**src/rtl/alu_issue_stage.sv**
```systemverilog
// alu_issue_stage: execute-issue stage directly upstream of an 8-bit
// combinational ALU. Accepts decoded instructions over valid/ready, reads the
// register file, holds operands in an issue register driving the ALU and
// writes the ALU result back on commit. Owns the carry and parity flags.
//
// Optional feature macro: ALU_FWD_EN
//   defined   - the committing result is bypassed into operand select, so a
//               dependent instruction issues back-to-back with no bubble.
//   undefined - no bypass; a RAW hazard against the in-flight instruction
//               holds dec_ready_o low until the producer has written back.
module alu_issue_stage #(
  parameter int A  = 3,
  parameter int DW = 8,
  parameter int RW = 3
) (
  input  logic          clk,
  input  logic          rst_n,
  input  logic          stall_i,
  input  logic          dec_valid_i,
  output logic          dec_ready_o,
  input  logic [A:0]    dec_cmd_i,
  input  logic [RW-1:0] dec_ra_i,
  input  logic [RW-1:0] dec_rb_i,
  input  logic [RW-1:0] dec_rd_i,
  input  logic          dec_we_i,
  input  logic          dec_imm_sel_i,
  input  logic [DW-1:0] dec_imm_i,
  output logic [A:0]    alu_cmd_o,
  output logic [DW-1:0] alu_ina_o,
  output logic [DW-1:0] alu_inb_o,
  output logic          alu_sc_o,
  input  logic [DW-1:0] alu_rslt_i,
  input  logic          alu_sc_i,
  input  logic          alu_pari_i,
  output logic          commit_o,
  output logic          flag_pari_o,
  input  logic [RW-1:0] dbg_addr_i,
  output logic [DW-1:0] dbg_data_o
);

  localparam int NREG = 2 ** RW;

  // Architectural state
  logic [DW-1:0] regs_r [NREG];
  logic          carry_r;
  logic          pari_r;

  // Issue register
  logic          e_valid_r;
  logic          e_we_r;
  logic [RW-1:0] e_rd_r;
  logic [A:0]    cmd_r;
  logic [DW-1:0] ina_r;
  logic [DW-1:0] inb_r;

  // Handshake and bypass controls
  logic          commit_s;
  logic          wr_en_s;
  logic          hazard_s;
  logic          ready_s;
  logic          accept_s;
  logic          hit_a_s;
  logic          hit_b_s;

  // Operand select
  logic [DW-1:0] fwd_a_s;
  logic [DW-1:0] fwd_b_s;
  logic [DW-1:0] opa_s;

  // Commit, hazard/bypass detection and the decoder handshake.
  always_comb begin
    commit_s = e_valid_r && !stall_i;
    wr_en_s  = commit_s && e_we_r;
`ifdef ALU_FWD_EN
    // The committing result is bypassed, so no dependency ever blocks issue.
    hazard_s = 1'b0;
    hit_a_s  = wr_en_s && (e_rd_r == dec_ra_i);
    hit_b_s  = wr_en_s && (e_rd_r == dec_rb_i);
`else
    // Without a bypass, any register read that matches the pending write
    // must wait until that write has landed in the register file.
    hazard_s = e_valid_r && e_we_r &&
               (((e_rd_r == dec_ra_i) && !dec_imm_sel_i) || (e_rd_r == dec_rb_i));
    hit_a_s  = 1'b0;
    hit_b_s  = 1'b0;
`endif
    ready_s  = !stall_i && !hazard_s;
    accept_s = dec_valid_i && ready_s;
  end

  // Operand selection: bypass beats the register file, immediate beats both on A.
  always_comb begin
    if (hit_a_s) begin
      fwd_a_s = alu_rslt_i;
    end else begin
      fwd_a_s = regs_r[dec_ra_i];
    end
    if (hit_b_s) begin
      fwd_b_s = alu_rslt_i;
    end else begin
      fwd_b_s = regs_r[dec_rb_i];
    end
    if (dec_imm_sel_i) begin
      opa_s = dec_imm_i;
    end else begin
      opa_s = fwd_a_s;
    end
  end

  // Register file: cleared on reset, written with the ALU result on commit.
  always_ff @(posedge clk or negedge rst_n) begin
    if (!rst_n) begin
      for (int i = 0; i < NREG; i++) begin
        regs_r[i] <= {DW{1'b0}};
      end
    end else if (wr_en_s) begin
      regs_r[e_rd_r] <= alu_rslt_i;
    end
  end

  // Flags follow every commit, whether or not the result is written back.
  always_ff @(posedge clk or negedge rst_n) begin
    if (!rst_n) begin
      carry_r <= 1'b0;
      pari_r  <= 1'b0;
    end else if (commit_s) begin
      carry_r <= alu_sc_i;
      pari_r  <= alu_pari_i;
    end
  end

  // Issue register: load on accept, NOP the command during bubbles, hold on stall.
  always_ff @(posedge clk or negedge rst_n) begin
    if (!rst_n) begin
      e_valid_r <= 1'b0;
      e_we_r    <= 1'b0;
      e_rd_r    <= {RW{1'b0}};
      cmd_r     <= {(A+1){1'b0}};
      ina_r     <= {DW{1'b0}};
      inb_r     <= {DW{1'b0}};
    end else if (!stall_i) begin
      if (accept_s) begin
        e_valid_r <= 1'b1;
        e_we_r    <= dec_we_i;
        e_rd_r    <= dec_rd_i;
        cmd_r     <= dec_cmd_i;
        ina_r     <= opa_s;
        inb_r     <= fwd_b_s;
      end else begin
        // Operands deliberately hold; only the command is forced to NOP.
        e_valid_r <= 1'b0;
        cmd_r     <= {(A+1){1'b0}};
      end
    end
  end

  assign dec_ready_o = ready_s;
  assign commit_o    = commit_s;
  assign alu_cmd_o   = cmd_r;
  assign alu_ina_o   = ina_r;
  assign alu_inb_o   = inb_r;
  assign alu_sc_o    = carry_r;
  assign flag_pari_o = pari_r;
  assign dbg_data_o  = regs_r[dbg_addr_i];

endmodule

```
**config.mk**
```make
export PLATFORM = ihp-sg13g2
export DESIGN_NAME = alu_issue_stage
export DESIGN_NICKNAME = d
export VERILOG_FILES = /design/src/rtl/alu_issue_stage.sv
export SDC_FILE = /design/constraint.sdc
export NUM_CORES = 1
export LEC_CHECK = 0
export ABC_AREA = 0
export ABC_CLOCK_PERIOD_IN_PS = 3400
export CAP_MARGIN = 0
export CORE_UTILIZATION = 47
export DETAILED_ROUTE_END_ITERATION = 6
export DONT_BUFFER_PORTS = 1
export GPL_ROUTABILITY_DRIVEN = 0
export GPL_TIMING_DRIVEN = 0
export SLEW_MARGIN = 20
export SYNTH_ARGS = -nofsm -noshare
export SYNTH_HDL_FRONTEND = slang
export SYNTH_SLANG_ARGS = --single-unit
```
**constraint.sdc**
```tcl
create_clock -name clk -period 3.4 [get_ports clk]
set_clock_uncertainty 0.15 [all_clocks]
set_input_delay 0.17 -clock clk [delete_from_list [all_inputs] [get_ports clk]]
set_output_delay 0.17 -clock clk [all_outputs]
set_load 0.05 [all_outputs]
```
==> flow_summary.ini <==
[run_status]
status = complete, but fails checks
failed_checks = max-fanout violations

[floorplanning]
dieArea_sq_mm = 0.03140
row_count = 37
die_h_um = 177.2
die_w_um = 177.2
core_area_sq_mm = 0.01980
tapCellCount = 0
start_util = 0.4799
ios = 72

[clocking]
cts_buffers = 17
clockRootBuffer = buf_8
clkSlewWorstSetupHoldPaths_ns = 0.03
cts_resized = 0
cts_tree = built
cts_max_level = 4
clk_latency_ns = 0.30
cts_num_sinks = 91
hold_buffers = 24
cts_buffer_depth = 2
postCtsSetupRepairBufs = 0

[synthesis]
yosys_warnings = 1
synthMostInstantiatedCell = mux2_1
synth.largest_area_cell = dfrbpq_1
synth_flop_cell = dfrbpq_1
synthesis.area_sq_mm = 0.009504
ys_types = 21
syn_inst = 331
syn_avg_cell_area_sq_um = 28.71
yosys.area.top_type_share = 0.4691
synth-seq-cells = 91
synthTopCellsByCount = mux2_1, dfrbpq_1, mux4_1, mux2_2, buf_8
synth_area_leaders = dfrbpq_1, mux4_1, mux2_1, mux2_2, buf_8
ys_seq_area_frac = 0.4691
syn-num-nets = 371

[job]
maxCapViolations = 0

[routing]
vias = 3075
routed_wl_mm = 19.77
drtPass1Iterations = 4
vias_per_cell = 7.630
dr.first_iter.drc_count = 189
drc_errors = 0
ant_nets = 0
wl_per_cell_um = 49.05

[finish]
final_core_utilization = 0.5484
nets = 440
drive_above_1_share = 0.1861
area_growth_pct = 14.28
diodes = 0

[worst_setup_path]
crit_path_end_kind = primary output
worst_path_largest_cell_delay_ns = 0.41
worstPathArrival_ns = 1.54
crit_type = input pin to primary output
critPathMostFrequentCell = buf_2
critical_path_peak_fanout = 8
slowest_stage = buf_1
start_kind = input pin
crit_required_ns = 3.08
worst-path-buf-inv = 3
crit_chain = buf_2, buf_2, buf_1, mux4_1, mux2_1
cpLargestDelayFamily = buffers and inverters

[place]
place_ws_ns = 1.396
hpwl_mm = 12.82
io_buffer_count = 0

[sta]
slew_violations = 0
drv_fanout = 1
setup_tns_ns = 0
fin_hold_ws_ns = 0.02178
setup_viol = 0
fin_crit_ns = 1.864
rsz0062_at_grt = false
max_slew.worst_pin.slew_ns = 0.7036
hold_violations = 0
post-route-period-util = 0.5484
fmax_mhz = 536.3
relSlewSlack = 0.7194
finalWorstSetupSlack_ns = 1.536

[global_routing]
grt_pass1_vias = 3344
grt_usage = 0.08344
grt_max_degree = 92
grt_overflow = 0
grt_pass1_wl_mm = 27.71
grt_antenna_before_repair = 0

[pwr]
peakVddDrop_mv = 2.596
power_density_mw_per_mm2 = 393.8
leakagePower_nw = 658.9
p_total_mw = 4.277

[hold_path]
hold_class = input pin to flip-flop
power breakdown:
group	switching, mW	internal, mW
Clock	0.337	0.708
Sequential	0.397	2.00
Combinational	0.288	0.543
Total	1.02	3.25
sequential cells by signal (all words and copies together), names as in the netlist:
name,flops
regs_r,64
e_rd_r,3
e_we_r,1
alu_inb_o,8
alu_sc_o,1
alu_cmd_o,4
flag_pari_o,1
alu_ina_o,8
e_valid_r,1
worst min-delay path: stages:
cell and delay (ns):
buf_4 0.06, mux2_1 0.09, mux2_1 0.08
worst paths after layout:
kind | slack (ns) | endpoint | depth (start not counted) | startpoint
hold / removal | 0.02 | alu_ina_o[7] | 3 | dec_imm_sel_i
setup reg to reg | 1.55 | alu_cmd_o[2] | 8 | e_rd_r[0]
min in group asynchronous | 0.44 | regs_r[60] | 2 | rst_n
setup / recovery | 1.54 | dbg_data_o[6] | 5 | dbg_addr_i[2]
max in group asynchronous | 1.95 | e_rd_r[0] | 5 | rst_n
hold reg to reg | 0.19 | e_valid_r | 1 | e_valid_r
cell families (layout without fill, tap and decap cells):
family                    count (synthesis)  in the layout  share of synthesized area
muxes                                   166            166                     0.4227
DFF                                      91             91                     0.4691
buffers and inverters                    39            111                    0.06434
and+or+nand+nor                          24             24                    0.02806
xor gates and xnor gates                  6              6                   0.009164
AOI/OAI and AO/OA                         5              5                   0.006682
per-layer routing:
layer | track usage | wire (um) | share of wire | up-vias
Metal3 | 0.1410 | 9560 | 0.48 | 32
Metal2 | 0.1984 | 10030 | 0.51 | 1513
Metal4 | 0 | 174 | 0.0088 | 0
Metal1 | - | - | - | 1530
Metal5 | 0 | 0 | 0 | -
cells in the final DEF, fill, tap and decap left out, drive strengths merged, types with 4 or more instances in the layout:
cell and n:
buf 81, mux4 48, dfrbpq 91, and2 4, mux2 118, nor2 6, xor2 6, inv 6
dlygate4sd3 24, a21o 5
layout make-up:
| class | instances | area [sq um] |
|---|---|---|
| repair buffers | 50 | 580.6 |
| fillers | 957 | 8943 |
| flip-flops and latches | 91 | 4458 |
| clock inverters | 5 | 27.22 |
| clock buffers | 17 | 749.3 |
| inverters | 1 | 5.443 |
| plain buffers | 38 | 606.0 |
| multi-input cells | 201 | 4434 |
per-stage QoR:
| stage | cell area [sq um] | cells |
|---|---|---|
| global placement | 9504 | 331 |
| finish | 10860 | 403 |
| global route | 10860 | 403 |
| CTS | 10750 | 388 |
| detailed placement | 9584 | 342 |
| floorplan | 9504 | 331 |
Power figures use the tool's default switching activity.
